<file path="src/rtl/stream_skid_buffer.sv">
// Two-entry fall-through stream buffer: an arriving word is shown at once when empty, else queued behind the head.
// Latency 0 (write to read when empty); wr_ready stays high while a slot is free or the head is being taken.
module stream_skid_buffer #(
  parameter int W_D = 32
) (
  input  logic           CLK,
  input  logic           RST,
  input  logic           wr_valid,
  input  logic [W_D-1:0] wr_data,
  output logic           wr_ready,
  output logic           rd_valid,
  output logic [W_D-1:0] rd_data,
  input  logic           rd_ready,
  output logic [1:0]     count
);

  logic [W_D-1:0] head;
  logic [W_D-1:0] tail;
  logic           pop_buf;
  logic           store;

  assign rd_valid = (count != 2'd0) || wr_valid;
  assign rd_data  = (count == 2'd0) ? wr_data : head;
  assign wr_ready = (count != 2'd2) || rd_ready;
  assign pop_buf  = rd_ready && (count != 2'd0);
  // A word arriving at an empty buffer and taken the same cycle never needs a slot.
  assign store    = wr_valid && wr_ready && !((count == 2'd0) && rd_ready);

  always_ff @(posedge CLK) begin
    if (RST) begin
      count <= 2'd0;
      head  <= '0;
      tail  <= '0;
    end else begin
      case ({store, pop_buf})
        2'b10: begin
          if (count == 2'd0) head <= wr_data;
          else               tail <= wr_data;
          count <= count + 2'd1;
        end
        2'b01: begin
          head  <= tail;
          count <= count - 2'd1;
        end
        2'b11: begin
          if (count == 2'd1) begin
            head <= wr_data;
          end else begin
            head <= tail;
            tail <= wr_data;
          end
        end
        default: ;
      endcase
    end
  end

endmodule

</file>
<file path="src/rtl/instream_block_reader.sv">
// Reads one block of block_len words from a CoramInStream port and streams them to the core with out_last/done.
// First word two cycles after start, then one per cycle; out_ready may stall any cycle, reads pause, nothing lost.
module instream_block_reader #(
  parameter int W_D   = 32,
  parameter int W_LEN = 32
) (
  input  logic             CLK,
  input  logic             RST,
  input  logic             start,
  input  logic [W_LEN-1:0] block_len,
  output logic             busy,
  output logic             done,
  input  logic [W_D-1:0]   fifo_q,
  input  logic             fifo_empty,
  output logic             fifo_deq,
  output logic [W_D-1:0]   out_data,
  output logic             out_valid,
  input  logic             out_ready,
  output logic             out_last
);

  typedef enum logic [1:0] {IDLE, RUN, FIN} state_t;

  state_t           state;
  state_t           state_nxt;
  logic [W_LEN-1:0] len;
  logic [W_LEN-1:0] issued;
  logic [W_LEN-1:0] delivered;
  logic             in_flight;
  logic [1:0]       buf_count;
  logic             buf_wr_ready;
  logic             accept;
  logic             last_word;
  logic             room;

  stream_skid_buffer #(.W_D(W_D)) u_buf (
    .CLK      (CLK),
    .RST      (RST),
    .wr_valid (in_flight),
    .wr_data  (fifo_q),
    .wr_ready (buf_wr_ready),
    .rd_valid (out_valid),
    .rd_data  (out_data),
    .rd_ready (out_ready),
    .count    (buf_count)
  );

  assign accept    = out_valid && out_ready;
  assign last_word = (delivered == len - W_LEN'(1));
  assign out_last  = out_valid && last_word;

  // A landing read already holds one of the two slots.
  assign room     = in_flight ? ((buf_count == 2'd0) || accept) : buf_wr_ready;
  assign fifo_deq = (state == RUN) && !fifo_empty && (issued < len) && room;

  always_ff @(posedge CLK) begin
    if (RST) state <= IDLE;
    else     state <= state_nxt;
  end

  always_comb begin
    state_nxt = state;
    busy      = 1'b0;
    done      = 1'b0;
    case (state)
      IDLE: begin
        if (start) state_nxt = (block_len == '0) ? FIN : RUN;
      end
      RUN: begin
        busy = 1'b1;
        if (accept && last_word) state_nxt = FIN;
      end
      FIN: begin
        busy      = 1'b1;
        done      = 1'b1;
        state_nxt = IDLE;
      end
      default: state_nxt = IDLE;
    endcase
  end

  always_ff @(posedge CLK) begin
    if (RST) begin
      len       <= '0;
      issued    <= '0;
      delivered <= '0;
      in_flight <= 1'b0;
    end else begin
      in_flight <= fifo_deq;
      if ((state == IDLE) && start) begin
        len       <= block_len;
        issued    <= '0;
        delivered <= '0;
      end else begin
        if (fifo_deq) issued    <= issued + W_LEN'(1);
        if (accept)   delivered <= delivered + W_LEN'(1);
      end
    end
  end

endmodule

</file>
<file path="config.mk">
export PLATFORM = ihp-sg13g2
export DESIGN_NAME = instream_block_reader
export DESIGN_NICKNAME = d
export VERILOG_FILES = /design/src/rtl/stream_skid_buffer.sv /design/src/rtl/instream_block_reader.sv
export SDC_FILE = /design/constraint.sdc
export NUM_CORES = 1
export LEC_CHECK = 0
export BUFFER_PORTS_ARGS = -buffer_cell sg13g2_buf_2
export CAP_MARGIN = 10
export CORE_MARGIN = 20
export CORE_UTILIZATION = 50
export CTS_CLUSTER_SIZE = 7
export DETAILED_ROUTE_END_ITERATION = 8
export PLACE_DENSITY = 0.73
export SETUP_SLACK_MARGIN = 0.02
export SLEW_MARGIN = 15
export SYNTH_ARGS = -nofsm -noshare
export SYNTH_HDL_FRONTEND = slang
export SYNTH_SLANG_ARGS = --single-unit
</file>
<file path="constraint.sdc">
create_clock -name CLK -period 1.9 [get_ports CLK]
set_input_delay 0 -clock CLK [delete_from_list [all_inputs] [get_ports CLK]]
set_output_delay 0 -clock CLK [all_outputs]
set_load 0.03 [all_outputs]
</file>
=== Word-level counts from Yosys, hierarchy flattened ===
Cells that the tools add are included.

* Bits in registers: 165
* Input port bits: 69
* Word-level logic and storage cells: 67

* Add/subtract/negate cells: 5
* Order comparisons: 1
* Equal/unequal tests: 12
* Muxes and demuxes: 14
* Reduce and logical (&&, ||, !) cells: 27

{| class="wikitable"
|+ Operators with widths
! cell !! count
|-
| two-way mux 32 bit || 4
|-
| one-hot mux 32 bit (3 select lines) || 1
|-
| adder 32 x 1 -> 32 bit, second input constant || 2
|-
| one-hot mux 32 bit (2 select lines) || 1
|-
| == test 32 bit || 1
|-
| logical NOT 32 bit || 1
|-
| less-than comparator 32 bit || 1
|-
| subtractor 32 x 1 -> 32 bit, second input constant || 1
|-
| logical AND 1 bit || 11
|-
| inequality test 2 bit, second input constant || 4
|-
| one-hot mux 2 bit (2 select lines) || 2
|-
| == test 2 x 1 -> 1 bit, second input constant || 3
|-
| == test 2 bit, second input constant || 3
|-
| two-way mux 2 bit || 3
|-
| nonzero test 2 bit || 3
|-
| logical NOT 2 bit || 2
|-
| OR reduction 2 bit || 2
|-
| logical OR 1 bit || 3
|-
| two-way mux 1 bit || 3
|-
| AND reduction 3 bit || 1
|-
| nonzero test 3 bit || 1
|-
| adder 2 x 1 -> 2 bit, second input constant || 1
|-
| logical NOT 1 bit || 2
|-
| inequality test 2 x 1 -> 1 bit, second input constant || 1
|-
| other kinds (2) || 2
|}

=== Logic depth before layout (Yosys ltp) ===
Gate-level depths: netlist of the first run.

* Depth in word-level cells: 7
* Gate-level depth with buffers: 13
* Mapped depth without buffers: 9

=== Hierarchy ===
Synthesis of the first run repeated with hierarchy kept, for this count alone.

* Cell total of the unflattened synthesis: 1464
* Area, all modules: 20505.1 µm²

{| class="wikitable"
|+ Modules (own cells, without submodules)
! module !! times used !! cells each !! area each (µm²) !! sequential area each (µm²)
|-
| instream_block_reader || 1 || 874 || 12401.2 || 4849.9
|-
| stream_skid_buffer || 1 || 590 || 8103.9 || 3233.3
|}

=== Worst setup path after synthesis of the first run ===
Ideal clock, no wire load.

* Kind: flip-flop to flip-flop
* Start: register len[1]
* End: register state[0]
* Library setup time: 0.117 ns
* Arrival: 1.899 ns
* Required time: 1.783 ns
* Setup slack: -0.116 ns
* Cell stages (with the launch flop): 14
* Path buffers: 4
* Cell sequence: dfrbpq_1 > buf_2 > or3_1 > buf_2 > or4_1 > buf_1 > or4_1 > buf_1 > nor4_1 > mux2_1 > a21oi_1 > and4_1 > nand3_1 > and2_1

* Longest elaborated chain between the ends: 5

{| class="wikitable"
|+ Ends and longest elaborated chain
! element !! RTL line !! source
|-
| from (decl) || instream_block_reader.sv:26 || <nowiki>logic [W_LEN-1:0] len;</nowiki>
|-
| from (signal assigned) || instream_block_reader.sv:91 || <nowiki>len <= block_len;</nowiki>
|-
| subtractor 32 x 1 -> 32 bit || instream_block_reader.sv:49 || <nowiki>assign last_word = (delivered == len - W_LEN'(1));</nowiki>
|-
| == test 32 bit || instream_block_reader.sv:49 ||
|-
| logical AND 1 bit || instream_block_reader.sv:71 || <nowiki>if (accept && last_word) state_nxt = FIN;</nowiki>
|-
| inequality test 2 x 1 -> 1 bit (no line) || -- ||
|-
| AND reduction 2 bit (no line) || -- ||
|-
| to (signal assigned) || instream_block_reader.sv:58 || <nowiki>else state <= state_nxt;</nowiki>
|-
| to (decl) || instream_block_reader.sv:24 || <nowiki>state_t state;</nowiki>
|}

Every way passes these cells.
A chain may end at the register's enable or synchronous reset.

=== Worst setup path after layout of the first run ===
* Start: register len[1]
* End: output port out_last

* Longest elaborated chain between the ends: 3

{| class="wikitable"
|+ Ends and longest elaborated chain
! element !! RTL line !! source
|-
| subtractor 32 x 1 -> 32 bit || instream_block_reader.sv:49 ||
|-
| == test 32 bit || instream_block_reader.sv:49 ||
|-
| logical AND 1 bit || instream_block_reader.sv:50 || <nowiki>assign out_last = out_valid && last_word;</nowiki>
|-
| to (decl) || instream_block_reader.sv:19 || <nowiki>output logic out_last</nowiki>
|}

Every way passes these cells.

==> results.json, run 1 <==
{
  "status": "finished with violations",
  "violations": "fanout limit, setup timing",
  "rsz0062_at_grt": "true",
  "worstHoldStart": "out_ready",
  "layoutNonFillerInstCount": 1687,
  "ant_nets": 0,
  "pin_count": 106,
  "grt_pass1_vias": 9636,
  "drv_fanout": 1,
  "hpwl_mm": 29.6,
  "drtIter0Drc": 631,
  "wl_per_cell_microns": 23.4,
  "critPathLaunchType": "flip-flop",
  "coreArea_sq_um": 35400,
  "regToRegEndpoint": "issued[18]",
  "whs_path_depth": 5,
  "antenna_found_initial": 0,
  "dieArea_sq_um": 53600,
  "ir_drop_mv": 10.7,
  "grt_first_pass_wirelength_mm": 62.0,
  "syn_area_per_cell_sq_um": 14.8,
  "fin_worst_skew_ps": 7.82,
  "r2r_cells": 14,
  "dr_total_vias": 9680,
  "die_w_microns": 232,
  "clk_latency_ps": 380,
  "drc_errors": 0,
  "grt_usage": 0.0966,
  "ctsLongestPathBuffers": 3,
  "yosysWarnings": 1,
  "hold_path.class": "in -> reg",
  "setup_violations": 24,
  "yosysSeqAreaShare": 0.441,
  "dr_wl_metal4_mm": 2.07,
  "hold_end": "delivered[2]",
  "htree_num_levels": 5,
  "synth_seq_cells": 165,
  "crit_family": "simple AND/OR/NAND/NOR gates",
  "setup_slack_ps": -292,
  "fin_util": 0.672,
  "slew_violations": 0,
  "fin_crit_ps": 2190,
  "start_util": 0.518,
  "tritoncts": "done",
  "root_buffer": "buf_8",
  "cp_data_arrival_time_ps": 2190,
  "maxCapViolations": 0,
  "max_stage_delay_ps": 290,
  "port_buffers": 105,
  "nets": 1753,
  "r2r_start": "len[0]",
  "synthCells": 1237,
  "synthToLayoutAreaGrowth_pct": 29.8,
  "synthDistinctLibCells": 32,
  "fmax_mhz": 456,
  "crit_fanout": 5,
  "rrSetupSlack_ps": -60,
  "taps": 0,
  "first_pass_iters": 5,
  "worstSetupPathType": "reg -> out",
  "p_leak_nw": 874,
  "critPathBufInv": 3,
  "final_hold_viol_count": 0,
  "drive_gt1_frac": 0.125,
  "die_y_microns": 232,
  "grt_max_degree": 17,
  "power.density_nw_per_um2": 396,
  "grt-ovfl-total": 0,
  "metal2_length_mm": 21.0,
  "viasPerCell": 5.74,
  "ys.flop_type": "dfrbpq_1",
  "slew_headroom": 0.829,
  "cts_sinks": 165,
  "syn-cell-area_sq_um": 18300,
  "tightest_slew_ps": 428,
  "path_cells": "or3_1 > or4_1 > buf_2 > nor3_2 > mux2_1 > o21ai_1 > and4_1 > and4_1 > buf_2 > and2_2 > buf_8",
  "n_antenna_cell": 0,
  "cp_slowest_cell": "or4_1",
  "cts_buffers": 49,
  "fill_cells": 1700,
  "clk_pin_slew_ps": 30,
  "finalCritPeriodShare": 1.15,
  "std_cell_rows": 49,
  "startpoint": "len[1]",
  "routed_wirelength_mm": 39.5,
  "metal3WireLength_mm": 16.5,
  "cp.required_ps": 1900,
  "crit_path_end_kind": "primary output",
  "gp_congestion": 0.548,
  "placed_cells": 1542
}
==> repair_timing <==
| item | CTS | global route |
|---|---|---|
| endpoints found under the hold margin | 98 | 0 |
| hold buffers | 67 | 0 |
| pin swaps | 8 | 16 |
| gates resized for setup | 18 | 25 |
| setup buffers | 8 | 16 |
| setup endpoints to repair | 20 | 44 |
==> synthesized netlist by cell type (24+ instances only) <==
library cell / number / area (sq um)
nand3_1: 38 / 345
dfrbpq_1: 165 / 8080
nor2_1: 148 / 1070
nor4_1: 36 / 392
nor2b_1: 25 / 227
buf_1: 106 / 769
inv_1: 44 / 240
xor2_1: 34 / 494
nand2_1: 159 / 1150
nand2b_1: 33 / 299
mux2_1: 47 / 853
o21ai_1: 26 / 236
and2_1: 24 / 218
a21oi_1: 126 / 1140
xnor2_1: 56 / 813
a22oi_1: 40 / 434
==> stage by stage <==
stage                     area, sq um  hold slack [ps]  setup WS, ps  total power (W)  TNS, ps
after floorplan                 19600              106          20.2          0.00541        0
after global placement          20700              177          34.5          0.00564        0
after detailed placement        20700              184         -47.4          0.00565     -172
after CTS                       23500             37.3          -347          0.00943     -868
after global routing            23800             66.1          -425          0.00973    -6280
final                           23800             63.8          -292          0.00942     -957
==> registers in the layout, indices dropped and copies added, names as in the netlist <==
register and cells:
delivered 32, issued 32, len 32, u_buf.head 32, u_buf.tail 32, state 2, u_buf.count 2, in_flight 1
==> tightest hold or removal path, stage by stage <==
cell and delay, ps:
buf_2 70, and3_1 90, and2_1 120, xnor2_1 90, nor2_1 40
==> how the worst max path moves through the flow <==
| stage | end | slack [ps] | cells past startpoint |
|---|---|---|---|
| after floorplan | delivered[30] | 20 | 12 |
| final | out_last | -290 | 11 |
| after CTS | out_last | -350 | 10 |
| after global placement | issued[14] | 30 | 12 |
| after detailed placement | issued[12] | -50 | 12 |
| after global routing | out_last | -430 | 11 |
==> cell type report <==
class / instances / area (sq um) / area share
clock inverters: 5 / 27.2 / 0.00114
tie cells: 165 / 1200 / 0.0503
flip-flops and latches: 165 / 8080 / 0.340
clock buffers: 49 / 1500 / 0.0632
multi-input cells: 908 / 9300 / 0.391
inverters: 44 / 241 / 0.0101
repair buffers: 351 / 3430 / 0.144
==> cells by family (layout without fill, tap and decap cells) <==
group	after synthesis	count (layout)	synth area share
multiplexers	47	47	0.0465
AO/OA/AOI/OAI	215	215	0.115
other	1	165	0.000396
XOR/XNOR	90	90	0.0712
AND/OR/NAND/NOR	556	556	0.262
flip-flops	165	165	0.441
buffers and inverters	163	449	0.0633
==> power breakdown <==
group / switching (W) / internal (W) / total [W]
logic: 0.000507 / 0.000402 / 0.000909
registers: 0.0000408 / 0.00481 / 0.00485
clock network: 0.00116 / 0.00250 / 0.00366
total: 0.00171 / 0.00772 / 0.00942
==> metal layers <==
layer	vias up	share of wire	GRT usage
Metal5	-	0	0
Metal4	2	0.052	0.00623
Metal1	5025	-	-
Metal3	314	0.42	0.145
Metal2	4339	0.53	0.247
==> cell usage in the layout, fill, tap and decap left out, types with 40 or more instances in the layout <==
cell	count
a21oi_1	125
buf_2	125
nand2_1	159
dfrbpq_1	164
xnor2_1	56
mux2_1	47
dlygate4sd3_1	67
buf_1	153
inv_1	48
a22oi_1	40
nor2_1	147
tiehi	165
Note: power is estimated with default switching activity, not from simulation.
==> inputs of run 2 (changes only) <==
--- a/config.mk
+++ b/config.mk
@@ -12,6 +12,7 @@
 export CTS_CLUSTER_SIZE = 7
 export DETAILED_ROUTE_END_ITERATION = 8
 export PLACE_DENSITY = 0.73
+export RECOVER_POWER = 100
 export SETUP_SLACK_MARGIN = 0.02
 export SLEW_MARGIN = 15
 export SYNTH_ARGS = -nofsm -noshare
==> results.json, run 2 (synthesis gave the netlist of run 1 again) <==
{
  "cts_sinks": 165,
  "placed_area_sq_um": 20700,
  "first_pass_iters": 5,
  "ir_drop_mv": 10.7,
  "r2r_start": "len[0]",
  "drive_gt1_frac": 0.124,
  "busiest_layer": "Metal2",
  "final_cell_area_sq_um": 23800,
  "cp_data_arrival_time_ps": 2190,
  "hold_path.class": "in -> reg",
  "port_buffers": 105,
  "rsz0062_at_grt": "true",
  "crit_path_end_kind": "primary output",
  "swShare": 0.181,
  "startpoint": "len[1]",
  "worstHoldStart": "out_ready",
  "grt_usage": 0.0966,
  "die_y_microns": 232,
  "antenna_found_initial": 0,
  "cts_buffers": 49,
  "ant_nets": 0,
  "setup_slack_ps": -292,
  "hpwl_mm": 29.6,
  "p_comb_frac": 0.096,
  "die_w_microns": 232,
  "nets": 1753,
  "p_seq_frac": 0.515,
  "grt_max_degree": 17,
  "layoutNonFillerInstCount": 1687,
  "n_antenna_cell": 0,
  "synthToLayoutAreaGrowth_pct": 29.7,
  "drv_fanout": 1,
  "dr_total_vias": 9680,
  "final_hold_viol_count": 0,
  "power.density_nw_per_um2": 396,
  "taps": 0,
  "grt_first_pass_wirelength_mm": 62.0,
  "metal3_usage": 0.145,
  "pre_cts_slack_ps": -47.4,
  "whs_path_depth": 5,
  "mostFrequentLayoutCell": "tiehi",
  "fmax_mhz": 456,
  "fin_util": 0.672,
  "drtIter0Drc": 631,
  "tritoncts": "done",
  "pin_count": 106,
  "wl_per_cell_microns": 23.4,
  "clk_pin_slew_ps": 30,
  "internal_power_w": 0.00772,
  "slew_violations": 0,
  "ctsLongestPathBuffers": 3,
  "p_leak_nw": 874,
  "std_cell_rows": 49,
  "htree_num_levels": 5,
  "root_buffer": "buf_8",
  "cp.required_ps": 1900,
  "drc_errors": 0,
  "dr_wl_metal4_mm": 2.07,
  "grt_pass1_vias": 9636,
  "gp_congestion": 0.548,
  "maxCapViolations": 0,
  "clk_latency_ps": 380,
  "tightest_slew_ps": 428,
  "slew_headroom": 0.829,
  "final_cell_mix": "165 x tiehi, 164 x dfrbpq_1, 159 x nand2_1",
  "worstSetupPathType": "reg -> out",
  "r2r_cells": 14,
  "metal3WireLength_mm": 16.5,
  "finalCritPeriodShare": 1.15,
  "clkPwrFrac": 0.389,
  "placed_cells": 1542,
  "critPathLaunchType": "flip-flop",
  "coreArea_sq_um": 35400,
  "viasPerCell": 5.74,
  "start_util": 0.518,
  "violations": "fanout limit, setup timing",
  "setup_violations": 24,
  "crit_fanout": 5,
  "status": "finished with violations",
  "fin_crit_ps": 2190,
  "fin_worst_skew_ps": 7.82,
  "metal2_usage": 0.247,
  "switchingPower_w": 0.00171,
  "grt-ovfl-total": 0,
  "routed_wirelength_mm": 39.6,
  "metal2_length_mm": 21.0,
  "dieArea_sq_um": 53600,
  "metal4_usage": 0.00623
}
-- run 2: cell types whose count changed in the layout (fill, tap and decap cells not counted) --
cell | previous run | this run
buf_1 | 153 | 154
buf_2 | 125 | 124
-- run 2: metal layers --
| layer | part of all wire | vias up |
|---|---|---|
| Metal1 | - | 5025 |
| Metal2 | 0.53 | 4337 |
| Metal3 | 0.42 | 316 |
| Metal4 | 0.052 | 2 |
| Metal5 | 0 | - |
-- run 2: stage by stage --
stage	hold WS, ps	total power, W	TNS (ps)
2_1_floorplan	106	0.00541	0
4_1_cts	37.3	0.00943	-868
3_3_place_gp	177	0.00564	0
6_report	63.8	0.00943	-957
3_5_place_dp	184	0.00565	-172
5_1_grt	66.1	0.00973	-6280
-- run 2: path summary, 6_finish.rpt --
kind	to	slack, ps
setup / recovery	out_last	-290
hold / removal	delivered[2]	60
setup reg to reg	issued[18]	-60
hold reg to reg	u_buf.tail[22]	300
-- run 2: power by group through the flow --
stage | sequential (W) | combinational, W | clock, W
floorplan | 0.00487 | 0.000541 | 0
CTS | 0.00485 | 0.000867 | 0.00371
global placement | 0.00489 | 0.000751 | 0
finish | 0.00485 | 0.000909 | 0.00366
detailed placement | 0.00489 | 0.000763 | 0
global route | 0.00486 | 0.000991 | 0.00388
-- run 2: layout make-up --
| class | count | area [sq um] |
|---|---|---|
| inverter | 44 | 241 |
| timing repair buffer | 351 | 3430 |
| clock buffer | 49 | 1500 |
| multi-input combinational | 908 | 9300 |
| clock inverter | 5 | 27.2 |
| fill | 1701 | 11600 |
| tie | 165 | 1200 |
| sequential | 165 | 8080 |
-- run 2: repair_timing --
item	in CTS	in global routing
pin swaps	8	16
setup buffers	8	16
gates resized for setup	18	25
setup endpoints to repair	20	44
endpoints found under the hold margin	98	0
hold buffers	67	0
-- run 2: worst max-delay path, cell delays in order, from the launching register on --
cell and delay, ps:
dfrbpq_1 170, or3_1 190, or4_1 290, buf_2 110
nor3_2 130, mux2_1 190, o21ai_1 60, and4_1 180
and4_1 200, buf_2 100, and2_2 110, buf_8 80
==> inputs of run 3 (changes only) <==
--- a/config.mk
+++ b/config.mk
@@ -7,11 +7,11 @@
 export LEC_CHECK = 0
 export BUFFER_PORTS_ARGS = -buffer_cell sg13g2_buf_2
 export CAP_MARGIN = 10
-export CORE_MARGIN = 20
-export CORE_UTILIZATION = 50
+export CORE_MARGIN = 22
+export CORE_UTILIZATION = 47
 export CTS_CLUSTER_SIZE = 7
 export DETAILED_ROUTE_END_ITERATION = 8
-export PLACE_DENSITY = 0.73
+export PLACE_DENSITY = 0.67
 export RECOVER_POWER = 100
 export SETUP_SLACK_MARGIN = 0.02
 export SLEW_MARGIN = 15
==> constraint.sdc (replaced) <==
create_clock -name CLK -period 2.15 [get_ports CLK]
set_input_delay 0 -clock CLK [delete_from_list [all_inputs] [get_ports CLK]]
set_output_delay 0 -clock CLK [all_outputs]
set_load 0.03 [all_outputs]
==> results.json, run 3 (synthesis gave the netlist of run 1 again) <==
{
  "violations": "fanout limit, setup timing",
  "setup_violations": 1,
  "finalCritPeriodShare": 1.01,
  "fin_crit_ps": 2160,
  "port_buffers": 105,
  "std_cell_rows": 52,
  "drc_errors": 0,
  "pin_count": 106,
  "tightest_slew_ps": 442,
  "nets": 1709,
  "fill_cells": 2095,
  "pre_cts_slack_ps": 5.49,
  "taps": 0,
  "grt_max_degree": 17,
  "die_w_microns": 242,
  "cts_sinks": 165,
  "power.density_nw_per_um2": 355,
  "ir_drop_mv": 14.0,
  "r2r_cells": 12,
  "rsz0062_at_grt": "true",
  "clk_pin_slew_ps": 30,
  "crit_path_end_kind": "primary output",
  "coreArea_sq_um": 38800,
  "dr_total_vias": 9257,
  "gp_congestion": 0.546,
  "hold_path.class": "in -> reg",
  "hpwl_mm": 29.1,
  "clk_latency_ps": 380,
  "viasPerCell": 5.63,
  "routed_wirelength_mm": 38.5,
  "tritoncts": "done",
  "timing.hold.ws_ps": 189,
  "dieArea_sq_um": 58300,
  "critPathLaunchType": "flip-flop",
  "seqCellArea_sq_um": 8090,
  "crit_fanout": 3,
  "drv_fanout": 1,
  "cp.required_ps": 2150,
  "drive_gt1_frac": 0.0931,
  "worstSetupPathType": "reg -> out",
  "setup_slack_ps": -13.2,
  "mostFrequentLayoutCell": "tiehi",
  "grt-ovfl-total": 0,
  "placed_area_sq_um": 20400,
  "cts_buffers": 49,
  "fmax_mhz": 462,
  "r2r_start": "len[2]",
  "start_util": 0.473,
  "drtIter0Drc": 523,
  "root_buffer": "buf_8",
  "slew_violations": 0,
  "ant_nets": 0,
  "p_leak_nw": 1080,
  "multi_input_area_sq_um": 9190,
  "wl_per_cell_microns": 23.4,
  "first_pass_iters": 5,
  "final_cell_mix": "165 x tiehi, 163 x dfrbpq_1, 159 x nand2_1",
  "synthToLayoutAreaGrowth_pct": 27.6,
  "slew_headroom": 0.824,
  "maxCapViolations": 0,
  "regToRegEndpoint": "issued[10]",
  "cp-endpoint": "out_last",
  "startpoint": "len[6]",
  "cp_data_arrival_time_ps": 2160,
  "grt_first_pass_wirelength_mm": 61.2,
  "final_hold_viol_count": 0,
  "ctsLongestPathBuffers": 3,
  "grt_usage": 0.0881,
  "htree_num_levels": 5,
  "antenna_found_initial": 0,
  "rrSetupSlack_ps": 140,
  "final_cell_area_sq_um": 23400,
  "die_y_microns": 242,
  "grt_pass1_vias": 9487,
  "status": "finished with violations",
  "fin_worst_skew_ps": 8.08,
  "n_antenna_cell": 0
}
run 3: cell types whose count changed in the layout (fill, tap and decap cells not counted), moves of 8 or more:
cell | previous run | this run
buf_1 | 154 | 144
nor4_1 | 20 | 28
dlygate4sd3_1 | 67 | 78
buf_2 | 124 | 78
nor4_2 | 18 | 10
run 3: timing repair:
action | 4_1_cts | 5_1_grt
hold buffers | 78 | 0
gates cloned | 0 | 0
setup buffers | 7 | 10
endpoints found under the hold margin | 100 | 0
pin swaps | 9 | 19
gates resized for setup | 22 | 15
setup endpoints to repair | 3 | 12
run 3: through the flow:
| stage | std cells | utilization | TNS [ps] | total power, W |
|---|---|---|---|---|
| 3_3_place_gp | 1495 | 0.525 | 0 | 0.00498 |
| 6_report | 1643 | 0.604 | -13.2 | 0.00832 |
| 2_1_floorplan | 1401 | - | 0 | 0.00477 |
| 5_1_grt | 1643 | 0.604 | -442 | 0.00857 |
| 4_1_cts | 1634 | 0.602 | -41.2 | 0.00833 |
| 3_5_place_dp | 1495 | 0.525 | 0 | 0.00499 |
run 3: final cells by class:
| type | count | share of cell area |
|---|---|---|
| multi-input cells | 908 | 0.393 |
| flip-flops and latches | 165 | 0.346 |
| repair buffers | 307 | 0.135 |
| clock buffers | 49 | 0.0643 |
| tie cells | 165 | 0.0512 |
| inverters | 44 | 0.0102 |
| clock inverters | 5 | 0.00116 |
run 3: routing by layer:
metal   wire length, microns  share of wire  GRT usage  up-vias
Metal1                     -              -          -     4940
Metal2                 21000           0.55      0.224     4141
Metal3                 16300           0.42      0.136      176
Metal4                  1210          0.031    0.00278        0
Metal5                     0              0          0        -
run 3: worst min path at each step:
stage | startpoint | end | slack, ps | cells past startpoint
floorplan | block_len[0] | len[0] | 110 | 2
global placement | block_len[26] | len[26] | 180 | 3
detailed placement | block_len[26] | len[26] | 180 | 3
CTS | fifo_q[27] | u_buf.tail[27] | 160 | 4
global route | fifo_q[27] | u_buf.tail[27] | 170 | 4
finish | block_len[26] | len[26] | 190 | 4
run 3: critical path: stages (launching register included):
cell      delay [ps]
dfrbpq_1         170
or4_1            240
buf_8            100
nor4_2           160
mux2_1           200
a21o_1           120
nor4_2           170
and4_1           200
and4_2           200
and2_2           140
buf_8             80
run 3: power by group:
part,switching (W),internal (W)
combinational,0.000434,0.000355
sequential,0.0000398,0.00425
clock,0.00102,0.00221
total,0.00150,0.00682
